--- src/rtl/wb_pass_queue.sv ---
// rtl/wb_pass_queue.sv - writeback packet queue with flush and youngest-match forwarding
// Optional zero-latency empty-queue bypass is enabled by defining WB_PASS_BYPASS_EN.
module wb_pass_queue #(
  parameter int DATA_W = 16,
  parameter int ADDR_W = 3,
  parameter int PS_W   = 4,
  parameter int DEPTH  = 2
) (
  input  logic                       clk,
  input  logic                       rst,
  input  logic                       flush,
  input  logic                       in_valid,
  output logic                       in_ready,
  input  logic                       in_reg_write,
  input  logic [ADDR_W-1:0]          in_reg_addr,
  input  logic [DATA_W-1:0]          in_reg_data,
  input  logic                       in_ps_write,
  input  logic [PS_W-1:0]            in_ps_data,
  output logic                       out_valid,
  input  logic                       out_ready,
  output logic                       out_reg_write,
  output logic [ADDR_W-1:0]          out_reg_addr,
  output logic [DATA_W-1:0]          out_reg_data,
  output logic                       out_ps_write,
  output logic [PS_W-1:0]            out_ps_data,
  input  logic [ADDR_W-1:0]          fwd_addr,
  output logic                       fwd_hit,
  output logic [DATA_W-1:0]          fwd_data,
  output logic [$clog2(DEPTH+1)-1:0] count
);

  localparam int PTR_W = (DEPTH > 1) ? $clog2(DEPTH) : 1;
  localparam int CNT_W = $clog2(DEPTH + 1);
  localparam logic [CNT_W-1:0] FULL = CNT_W'(DEPTH);
  localparam logic [PTR_W-1:0] LAST = PTR_W'(DEPTH - 1);

  logic              mem_rw   [DEPTH];
  logic [ADDR_W-1:0] mem_addr [DEPTH];
  logic [DATA_W-1:0] mem_data [DEPTH];
  logic              mem_pw   [DEPTH];
  logic [PS_W-1:0]   mem_ps   [DEPTH];

  logic [PTR_W-1:0] rd_ptr, wr_ptr;
  logic [CNT_W-1:0] cnt;
  logic             head_valid, bypass, do_push, do_pop;

  // Pointers wrap explicitly at DEPTH-1, so any depth works
  function automatic logic [PTR_W-1:0] nxt(input logic [PTR_W-1:0] p);
    return (p == LAST) ? '0 : p + PTR_W'(1);
  endfunction

  function automatic logic [PTR_W-1:0] slot_of(input logic [PTR_W-1:0] base, input int k);
    int s;
    s = int'(base) + k;
    if (s >= DEPTH) s -= DEPTH;
    return PTR_W'(s);
  endfunction

  assign head_valid = (cnt != '0);
  assign in_ready   = (cnt != FULL);
  assign count      = cnt;

`ifdef WB_PASS_BYPASS_EN
  assign bypass = !head_valid && in_valid && !flush;
`else
  assign bypass = 1'b0;
`endif

  assign out_valid = head_valid || bypass;
  assign do_pop    = head_valid && out_ready;
  // A bypassed packet that the consumer takes immediately is never stored
  assign do_push   = in_valid && in_ready && !flush && !(bypass && out_ready);

  always_ff @(posedge clk) begin
    if (rst || flush) begin
      rd_ptr <= '0;
      wr_ptr <= '0;
      cnt    <= '0;
    end else begin
      if (do_push) wr_ptr <= nxt(wr_ptr);
      if (do_pop)  rd_ptr <= nxt(rd_ptr);
      case ({do_push, do_pop})
        2'b10:   cnt <= cnt + CNT_W'(1);
        2'b01:   cnt <= cnt - CNT_W'(1);
        default: cnt <= cnt;
      endcase
    end
  end

  always_ff @(posedge clk) begin
    if (do_push) begin
      mem_rw[wr_ptr]   <= in_reg_write;
      mem_addr[wr_ptr] <= in_reg_addr;
      mem_data[wr_ptr] <= in_reg_data;
      mem_pw[wr_ptr]   <= in_ps_write;
      mem_ps[wr_ptr]   <= in_ps_data;
    end
  end

  always_comb begin
    out_reg_write = 1'b0;
    out_reg_addr  = '0;
    out_reg_data  = '0;
    out_ps_write  = 1'b0;
    out_ps_data   = '0;
    if (bypass) begin
      out_reg_write = in_reg_write;
      out_reg_addr  = in_reg_addr;
      out_reg_data  = in_reg_data;
      out_ps_write  = in_ps_write;
      out_ps_data   = in_ps_data;
    end else if (head_valid) begin
      out_reg_write = mem_rw[rd_ptr];
      out_reg_addr  = mem_addr[rd_ptr];
      out_reg_data  = mem_data[rd_ptr];
      out_ps_write  = mem_pw[rd_ptr];
      out_ps_data   = mem_ps[rd_ptr];
    end
  end

  // Walk oldest to youngest so the last match (the youngest) wins
  always_comb begin
    fwd_hit  = 1'b0;
    fwd_data = '0;
    for (int k = 0; k < DEPTH; k++) begin
      if (k < int'(cnt) && mem_rw[slot_of(rd_ptr, k)] &&
          mem_addr[slot_of(rd_ptr, k)] == fwd_addr) begin
        fwd_hit  = 1'b1;
        fwd_data = mem_data[slot_of(rd_ptr, k)];
      end
    end
  end

endmodule

--- config.mk ---
export PLATFORM = asap7
export DESIGN_NAME = wb_pass_queue
export DESIGN_NICKNAME = d
export VERILOG_FILES = /design/src/rtl/wb_pass_queue.sv
export SDC_FILE = /design/constraint.sdc
export NUM_CORES = 1
export LEC_CHECK = 0
export ABC_AREA = 1
export BUFFER_PORTS_ARGS = -buffer_cell BUFx4_ASAP7_75t_R
export CAP_MARGIN = 20
export CORE_MARGIN = 2
export CORE_UTILIZATION = 30
export CORNER = TC
export DETAILED_ROUTE_END_ITERATION = 7
export GPL_TIMING_DRIVEN = 0
export HOLD_SLACK_MARGIN = 2.0
export PLACE_DENSITY_LB_ADDON = 0.08
export SKIP_CTS_REPAIR_TIMING = 1
export SLEW_MARGIN = 40
export SYNTH_ARGS = -nofsm -noshare
export SYNTH_HDL_FRONTEND = slang
export SYNTH_SLANG_ARGS = --single-unit
--- constraint.sdc ---
# times in ps, capacitances in fF
create_clock -name clk -period 310 [get_ports clk]
set_clock_uncertainty 15 [all_clocks]
set_input_delay 31 -clock clk [delete_from_list [all_inputs] [get_ports clk]]
set_output_delay 31 -clock clk [all_outputs]
set_load 2 [all_outputs]
==> flow_summary.json, run 1 <==
{
  "fin_util": 0.395,
  "dp_slack_ps": -23.2,
  "whs_endpoint": "mem_data[1][12]$_DFFE_PP_",
  "worstPathMaxFanout": 10,
  "hold_viol": 0,
  "grt_pass1_vias": 4235,
  "drt-total-wl_um": 1610,
  "r2r_slack_ps": 45,
  "first_pass_iters": 4,
  "cts.reportedPaths.clkPinSlew_ps": 30,
  "place.gp.congestion": 0.542,
  "dieArea_um2": 321,
  "grt_use_total": 0.0594,
  "antennaDiodeCount": 0,
  "io_pins": 79,
  "cp_cell_sequence": "BUFx12 > BUFx12f > BUFx3 > BUFx4f > AO21x1 > NAND3x1 > OAI21x1 > BUFx4",
  "drv_slew": 0,
  "io_buffers": 77,
  "dp_hpwl_um": 1180,
  "syn-cell-area_um2": 58.1,
  "synth_warnings": 1,
  "reg2reg_to": "mem_data[0][12]$_DFFE_PP_",
  "clkSinkCount": 55,
  "reg2reg_depth": 8,
  "dp_cells": 690,
  "yosysTopAreaCell": "DFFHQNx1",
  "cp-end-kind": "output port",
  "drc": 0,
  "crit_buf_inv": 5,
  "die_w_um": 17.9,
  "cts_tree": "done",
  "worst_path_max_delay_cell": "DFFHQNx1",
  "netlist_top_cells_area": "DFFHQNx1 28%, NOR2x1 14%, AO21x1 13%",
  "fp.dieH_um": 17.9,
  "outcome": "complete, but fails checks",
  "synth_cells": 513,
  "final_common_cell": "NOR2x1",
  "yosysSeqAreaShare": 0.276,
  "layout.nets": 676,
  "fill_cells": 1019,
  "synth-seq-cells": 55,
  "clock_latency_ps": 61,
  "grt-ovfl-total": 0,
  "cts_buffers": 5,
  "min_period_over_period": 1.24,
  "hold_depth": 4,
  "power.leakage_nw": 75.4,
  "drive_gt1_frac": 0.368,
  "ys_types": 23,
  "crit_required_ps": 264,
  "initial_core_util": 0.311,
  "reg2reg_from": "count[1]$_SDFFE_PP0P_",
  "drv_cap": 0,
  "max-clock-path-buffers": 2,
  "tightest_slew_ps": 65.9,
  "netlist.area_leader.share": 0.276,
  "cts-root-buf": "BUFx4",
  "antenna_left": 0,
  "hp-class": "in -> reg",
  "syn_avg_cell_area_um2": 0.113,
  "setup_viol": 38,
  "core.rowCount": 50,
  "min_period_ps": 384,
  "critical_path.top_delay_family": "buffers and inverters",
  "final_cell_count_no_fill": 744,
  "cp-start-kind": "flop",
  "cpPeakStageDelay_ps": 57,
  "m3_length_um": 761,
  "rsz0062_at_grt": "true",
  "power_density_nw_per_um2": 8420,
  "avgRoutedWirePerCell_um": 2.16,
  "hp-start": "in_reg_data[12]",
  "coreArea_um2": 187,
  "avgViaCountPerCell": 6.14,
  "ir_drop_uv": 2430,
  "max-slew-margin-rel": 0.794,
  "critPathKind": "reg -> out",
  "vias": 4566,
  "drt_iter0_markers": 38,
  "syn_nets": 546,
  "violations": "negative setup slack",
  "layout_setup_ws_ps": -73.9,
  "fmax_mhz": 2610,
  "m4WireLength_um": 112,
  "wl_m2_um": 662,
  "grt_pass1_wl_um": 2340,
  "grt_max_degree": 16,
  "areaGrowthSynthToFinish_pct": 26.9,
  "htree_levels": 2,
  "cp.arrival_ps": 338,
  "layout_common_cells": "91 x NOR2x1, 84 x AO21x1, 83 x INVx1"
}
==> metrics by stage <==
step           power, mW  instance area (um^2)  TNS (ps)  hold slack (ps)
6_report           0.621                  73.8     -1950             3.81
5_1_grt            0.643                  73.8     -2469             2.43
4_1_cts            0.608                  69.7     -2402            -20.1
3_5_place_dp       0.500                  68.9      -275             50.6
3_3_place_gp       0.499                  68.9      -264             50.3
2_1_floorplan      0.465                  58.1         0             26.8
==> layout make-up <==
type | instances | area (um^2) | share of cell area
buffer | 33 | 3.85 | 0.0522
clock buffer | 8 | 0.816 | 0.0111
inverter | 87 | 3.99 | 0.0542
multi-input combinational | 338 | 34.6 | 0.469
sequential | 55 | 16.0 | 0.217
tap | 100 | 2.92 | 0.0395
timing repair buffer | 123 | 11.5 | 0.156
==> worst register-to-register path, stage delays in order (launching register included) <==
cell and delay [ps]:
DFFHQNx1 58, BUFx6f 25, INVx4 12, NAND2x2 12, AND3x4 37, NAND2x2 16, BUFx2 40, NOR2x1 21
AO21x1 18
==> synthesized netlist by cell type <==
| cell type | count |
|---|---|
| BUFx3 | 6 |
| NAND2x2 | 10 |
| AND3x4 | 2 |
| NOR3x2 | 1 |
| INVx6 | 1 |
| NOR2x2 | 3 |
| NAND2x1 | 22 |
| OA21x2 | 47 |
| NAND3x1 | 18 |
| BUFx12f | 4 |
| INVx1 | 84 |
| AND2x2 | 4 |
| AOI21x1 | 15 |
| NOR3x1 | 1 |
| NOR2x1 | 91 |
| INVx4 | 2 |
| AO21x1 | 84 |
| BUFx6f | 6 |
| AOI211x1 | 1 |
| AND3x1 | 2 |
| BUFx2 | 17 |
| DFFHQNx1 | 55 |
| OAI21x1 | 37 |
==> per-layer routing <==
metal,vias up,part of all wire,GRT usage
M5,0,0.045,0.0219
M7,-,0,0
M1,1885,-,-
M4,53,0.070,0.0216
M3,185,0.47,0.118
M2,2443,0.41,0.128
M6,0,0,0
==> worst max-delay path by stage <==
stage | from | endpoint | slack (ps) | cells past startpoint
3_3_place_gp | flop | fwd_data[3] | -22 | 10
5_1_grt | rd_ptr$_SDFFE_PP0P_ | fwd_data[3] | -88 | 10
2_1_floorplan | rd_ptr$_SDFFE_PP0P_ | fwd_data[10] | 24 | 9
4_1_cts | rd_ptr$_SDFFE_PP0P_ | fwd_data[2] | -96 | 10
6_report | rd_ptr$_SDFFE_PP0P_ | fwd_data[5] | -74 | 8
3_5_place_dp | rd_ptr$_SDFFE_PP0P_ | fwd_data[2] | -23 | 10
==> cell families (layout without fill, tap and decap cells) <==
group | after synthesis | in the layout | share of synthesized area
AO/OA/AOI/OAI | 184 | 184 | 0.316
AND/OR/NAND/NOR | 154 | 154 | 0.276
buffers and inverters | 120 | 251 | 0.132
flip-flops | 55 | 55 | 0.276
==> where the power goes <==
part	internal [mW]	switching, mW	leakage, nW	total (mW)
logic	0.0985	0.119	61.9	0.218
clock network	0.0444	0.0699	0.938	0.114
registers	0.266	0.0238	12.5	0.289
total	0.409	0.213	75.4	0.621
==> state kept, by name (all words and copies together), names as in the netlist, named ones only <==
register	cells
mem_data	32
mem_ps	8
mem_addr	6
count	2
mem_pw	2
mem_rw	2
rd_ptr	1
wr_ptr	1
Note: power is estimated with default switching activity, not from simulation.
==> inputs of run 2 (changes only) <==
--- a/config.mk
+++ b/config.mk
@@ -14,7 +14,8 @@
 export DETAILED_ROUTE_END_ITERATION = 7
 export GPL_TIMING_DRIVEN = 0
 export HOLD_SLACK_MARGIN = 2.0
-export PLACE_DENSITY_LB_ADDON = 0.08
+export PLACE_DENSITY = 0.52
+export REMOVE_ABC_BUFFERS = 1
 export SKIP_CTS_REPAIR_TIMING = 1
 export SLEW_MARGIN = 40
 export SYNTH_ARGS = -nofsm -noshare
==> run 2 against run 1 <==
  * The run still ends with negative setup slack unresolved
  * Cell count increased by 1.5%
  * Utilization increased by 3.1 points
  * Wire length decreased by 7.5%
  * Register-to-register slack got worse by 43 ps
  * Largest cell class unchanged
==> flow_summary.json, run 2 (synthesis gave the netlist of run 1 again) <==
{
  "dp_hpwl_um": 982,
  "hold_depth": 4,
  "dpl-instance-area_um2": 67.4,
  "hold_viol": 0,
  "avgRoutedWirePerCell_um": 1.97,
  "cts_buffers": 5,
  "seqPwrFrac": 0.450,
  "initial_core_util": 0.311,
  "antennaDiodeCount": 0,
  "setup_viol": 41,
  "pwr-share-clk": 0.183,
  "drv_slew": 0,
  "drv_cap": 0,
  "drt_iter0_markers": 78,
  "min_period_ps": 399,
  "layout.nets": 687,
  "max-slew-margin-rel": 0.711,
  "fin_util": 0.427,
  "crit_path_frequent_cell": "BUFx12f",
  "layout_setup_ws_ps": -88.5,
  "min_period_over_period": 1.29,
  "outcome": "complete, but fails checks",
  "io_buffers": 78,
  "largest-register": "mem_data",
  "power.leakage_nw": 89.3,
  "reg2reg_to": "mem_data[1][2]$_DFFE_PP_",
  "crit_required_ps": 264,
  "vias": 4647,
  "antenna_left": 0,
  "power.internal_uw": 421,
  "cp-start-kind": "flop",
  "violations": "negative setup slack",
  "reg_top3": "mem_data x32, mem_ps x8, mem_addr x6",
  "cp_cell_sequence": "BUFx16f > BUFx12f > NAND2x1 > AOI21x1 > NOR3x2 > BUFx12f > NAND3x2 > OAI21x1 > BUFx4f",
  "cts_tree": "done",
  "tightest_slew_ps": 92.4,
  "cp.arrival_ps": 353,
  "reg2reg_depth": 7,
  "r2r_slack_ps": 2,
  "drive_gt1_frac": 0.406,
  "worst_path_max_delay_cell": "DFFHQNx3",
  "coreArea_um2": 187,
  "areaGrowthSynthToFinish_pct": 36.9,
  "whs_endpoint": "mem_addr[1][0]$_DFFE_PP_",
  "stdcell_area_um2": 79.6,
  "hp-class": "in -> reg",
  "fill_cells": 992,
  "worstPathMaxFanout": 8,
  "grt_pass1_vias": 4103,
  "htree_levels": 2,
  "grt_max_degree": 29,
  "fp.dieH_um": 17.9,
  "first_pass_iters": 4,
  "grt_use_total": 0.0525,
  "cp-end-kind": "output port",
  "ir_drop_uv": 2300,
  "io_pins": 79,
  "core.rowCount": 50,
  "fmax_mhz": 2510,
  "drt-total-wl_um": 1490,
  "p_sw_uw": 223,
  "pwr-share-comb": 0.367,
  "final_common_cell": "NOR2x1",
  "cts-root-buf": "BUFx4",
  "drc": 0,
  "switching_share": 0.346,
  "layout_common_cells": "91 x NOR2x1, 84 x AO21x1, 82 x INVx1",
  "reg2reg_from": "count[0]$_SDFFE_PP0P_",
  "fin_hold_ws_ps": 3.26,
  "max-clock-path-buffers": 2,
  "cpPeakStageDelay_ps": 76,
  "avgViaCountPerCell": 6.15,
  "rsz0062_at_grt": "true",
  "hp-start": "in_reg_addr[0]",
  "largest_reg_flops": 32,
  "dieArea_um2": 321,
  "grt-ovfl-total": 0,
  "clkSinkCount": 55,
  "grt_pass1_wl_um": 2140,
  "power_density_nw_per_um2": 8100,
  "clock_latency_ps": 60,
  "place.gp.congestion": 0.536,
  "critPathKind": "reg -> out",
  "cts.reportedPaths.clkPinSlew_ps": 31,
  "die_w_um": 17.9
}
run 2: changes by cell type in the layout (fill, tap and decap cells not counted), sizes merged:
cell | previous run | this run
BUF | 164 | 173
INV | 87 | 88
NAND2 | 32 | 33
run 2: worst max path at each step:
stage                              from          end
floorplan           rd_ptr$_SDFFE_PP0P_  fwd_data[0]
global placement    rd_ptr$_SDFFE_PP0P_  fwd_data[1]
detailed placement                 flop      fwd_hit
CTS                                flop      fwd_hit
global route        rd_ptr$_SDFFE_PP0P_  fwd_data[0]
finish              rd_ptr$_SDFFE_PP0P_  fwd_data[3]
run 2: critical path: cells and delay by family (launching register included):
kind,cells,cell delay [ps]
buffers and inverters,4,98
DFF,1,76
AOI/OAI and AO/OA,2,43
and+or+nand+nor,3,64
run 2: final cells by class:
class                      count  area [um^2]  area share
inverter                      87         4.10      0.0515
timing repair buffer         165         19.1       0.240
timing repair inverter         1       0.0875     0.00110
tap                          100         2.92      0.0366
clock buffer                   8        0.860      0.0108
multi-input combinational    339         36.4       0.457
sequential                    55         16.1       0.202
run 2: power by group through the flow:
stage | Clock (mW) | Sequential (mW) | Combinational, mW
finish | 0.118 | 0.290 | 0.237
global route | 0.125 | 0.293 | 0.249
floorplan | 0 | 0.298 | 0.157
global placement | 0 | 0.299 | 0.188
detailed placement | 0 | 0.300 | 0.193
CTS | 0.120 | 0.291 | 0.194
run 2: per-layer routing:
metal / wire length [um] / GRT usage / vias up
M1: - / - / 1898
M2: 595 / 0.110 / 2509
M3: 717 / 0.107 / 192
M4: 123 / 0.0232 / 48
M5: 53 / 0.0140 / 0
M6: 0 / 0 / 0
M7: 0 / 0 / -
run 2: metrics by stage:
step / std cells / worst slack (ps) / setup TNS [ps] / power [mW]
detailed placement: 667 / -141 / -2391 / 0.493
finish: 755 / -88.5 / -1795 / 0.645
CTS: 675 / -213 / -5173 / 0.604
global route: 755 / -104 / -2405 / 0.667
floorplan: 480 / -267 / -4969 / 0.455
global placement: 658 / -374 / -9814 / 0.487
==> inputs of run 3 (changes only) <==
--- a/config.mk
+++ b/config.mk
@@ -15,6 +15,7 @@
 export GPL_TIMING_DRIVEN = 0
 export HOLD_SLACK_MARGIN = 2.0
 export PLACE_DENSITY = 0.52
+export RECOVER_POWER = 100
 export REMOVE_ABC_BUFFERS = 1
 export SKIP_CTS_REPAIR_TIMING = 1
 export SLEW_MARGIN = 40
==> run 3 against run 2 <==
  * The run still ends with negative setup slack unresolved
  * Die area is the same
  * Combinational power is essentially flat
  * Register-to-register slack lost 51 ps
  * Largest cell class unchanged
  * Flip-flop and latch count is the same
  * Critical path depth is the same
  * Hold slack gained 0.59 ps
==> flow_summary.json, run 3 (synthesis gave the netlist of run 1 again) <==
{
  "max-clock-path-buffers": 2,
  "htree_levels": 2,
  "grt-ovfl-total": 0,
  "ir_drop_uv": 2290,
  "grtUsagem3": 0.107,
  "cts-root-buf": "BUFx4",
  "grt_pass1_vias": 4103,
  "busiest_layer": "M2",
  "hold_depth": 4,
  "min_period_ps": 400,
  "reg2reg_from": "count[1]$_SDFFE_PP0P_",
  "layout_setup_ws_ps": -90.1,
  "whs_endpoint": "mem_addr[1][0]$_DFFE_PP_",
  "crit_path_frequent_cell": "BUFx12f",
  "dp_hpwl_um": 982,
  "tightest_slew_ps": 80.9,
  "first_pass_iters": 5,
  "power_density_nw_per_um2": 8130,
  "wl_m2_um": 593,
  "dieArea_um2": 321,
  "avgRoutedWirePerCell_um": 1.97,
  "power.leakage_nw": 88.1,
  "grt_use_total": 0.0525,
  "drv_cap": 0,
  "cp-end-kind": "output port",
  "final_cell_count_no_fill": 755,
  "worst_path_max_delay_cell": "DFFHQNx3",
  "use_m4": 0.0232,
  "grt_max_degree": 29,
  "avgViaCountPerCell": 6.16,
  "power_uw": 643,
  "reg_top3": "mem_data x32, mem_ps x8, mem_addr x6",
  "clkSinkCount": 55,
  "rsz0062_at_grt": "true",
  "layout_common_cells": "91 x NOR2x1, 84 x AO21x1, 82 x INVx1",
  "layout.nets": 687,
  "reg2reg_to": "mem_data[1][2]$_DFFE_PP_",
  "m4WireLength_um": 120,
  "grt_pass1_wl_um": 2140,
  "hp-class": "in -> reg",
  "areaGrowthSynthToFinish_pct": 36.0,
  "worstPathMaxFanout": 8,
  "drc": 0,
  "place.gp.congestion": 0.536,
  "stdcell_area_um2": 79.1,
  "drt_iter0_markers": 68,
  "io_pins": 79,
  "io_buffers": 78,
  "initial_core_util": 0.311,
  "fin_tns_setup_ps": -2863,
  "m3_length_um": 722,
  "outcome": "complete, but fails checks",
  "cp.arrival_ps": 354,
  "drt-total-wl_um": 1490,
  "drv_slew": 0,
  "cts_buffers": 5,
  "setup_viol": 73,
  "hp-start": "in_reg_addr[0]",
  "dp_slack_ps": -141,
  "cp-start-kind": "flop",
  "vias": 4648,
  "cts_tree": "done",
  "critPathKind": "reg -> out",
  "die_w_um": 17.9,
  "r2r_slack_ps": -49,
  "core.rowCount": 50,
  "dpl-instance-area_um2": 67.4,
  "cp_cell_sequence": "BUFx16f > BUFx12f > NAND2x1 > AOI21x1 > NOR3x2 > BUFx12f > NAND3x2 > OAI21x1 > BUFx4f",
  "use_m2": 0.110,
  "fmax_mhz": 2500,
  "cts.reportedPaths.clkPinSlew_ps": 30,
  "largest-register": "mem_data",
  "clock_latency_ps": 60,
  "dp_cells": 667,
  "fp.dieH_um": 17.9,
  "violations": "negative setup slack",
  "max-slew-margin-rel": 0.747,
  "cpPeakStageDelay_ps": 76,
  "antenna_left": 0,
  "coreArea_um2": 187,
  "min_period_over_period": 1.29,
  "reg2reg_depth": 8,
  "antennaDiodeCount": 0,
  "largest_reg_flops": 32,
  "drive_gt1_frac": 0.400,
  "crit_required_ps": 264,
  "hold_viol": 0,
  "final_common_cell": "NOR2x1"
}
## run 3: changes by cell type in the layout (fill, tap and decap cells not counted)
cell,before,now
BUFx12,4,3
BUFx6f,42,40
BUFx3,30,29
DFFHQNx1,52,53
BUFx2,28,31
DFFHQNx2,1,0
BUFx4f,14,15
AND3x4,2,1
AND3x1,2,3
NAND2x2,15,13
NAND2x1,18,20
## run 3: metal layers
layer | vias up | share of wire
M1 | 1898 | -
M2 | 2509 | 0.40
M3 | 193 | 0.48
M4 | 48 | 0.081
M5 | 0 | 0.036
M6 | 0 | 0
M7 | - | 0
## run 3: how the worst max path moves through the flow
stage,from,endpoint,slack [ps],depth (start not counted)
6_report,rd_ptr$_SDFFE_PP0P_,fwd_data[0],-90,9
5_1_grt,rd_ptr$_SDFFE_PP0P_,fwd_data[0],-104,9
4_1_cts,flop,fwd_hit,-213,8
3_5_place_dp,flop,fwd_hit,-141,8
3_3_place_gp,rd_ptr$_SDFFE_PP0P_,fwd_data[1],-374,8
2_1_floorplan,rd_ptr$_SDFFE_PP0P_,fwd_data[0],-267,7
## run 3: final cells by class
class | count | area, um^2
Clock buffer | 8 | 0.860
Fill cell | 995 | 108
Inverter | 87 | 4.10
Multi-Input combinational cell | 339 | 36.2
Sequential cell | 55 | 16.1
Tap cell | 100 | 2.92
Timing Repair Buffer | 165 | 18.9
Timing Repair inverter | 1 | 0.0875
## run 3: worst max-delay path: cells and delay by family, from the launching register on
kind	cells	cell delay, ps
DFF	1	76
buffers and inverters	4	98
AOI/OAI and AO/OA	2	44
and+or+nand+nor	3	64
## run 3: power by group
group          internal (mW)  total [mW]  switching, mW
Sequential             0.266       0.290         0.0243
Combinational          0.105       0.235          0.130
Clock                 0.0493       0.117         0.0678
Total                  0.420       0.643          0.222
## run 3: stage by stage
stage,hold WS (ps),utilization
3_3_place_gp,50.3,0.350
4_1_cts,-17.8,0.366
3_5_place_dp,50.4,0.361
6_report,3.85,0.424
2_1_floorplan,26.8,-
5_1_grt,2.34,0.424
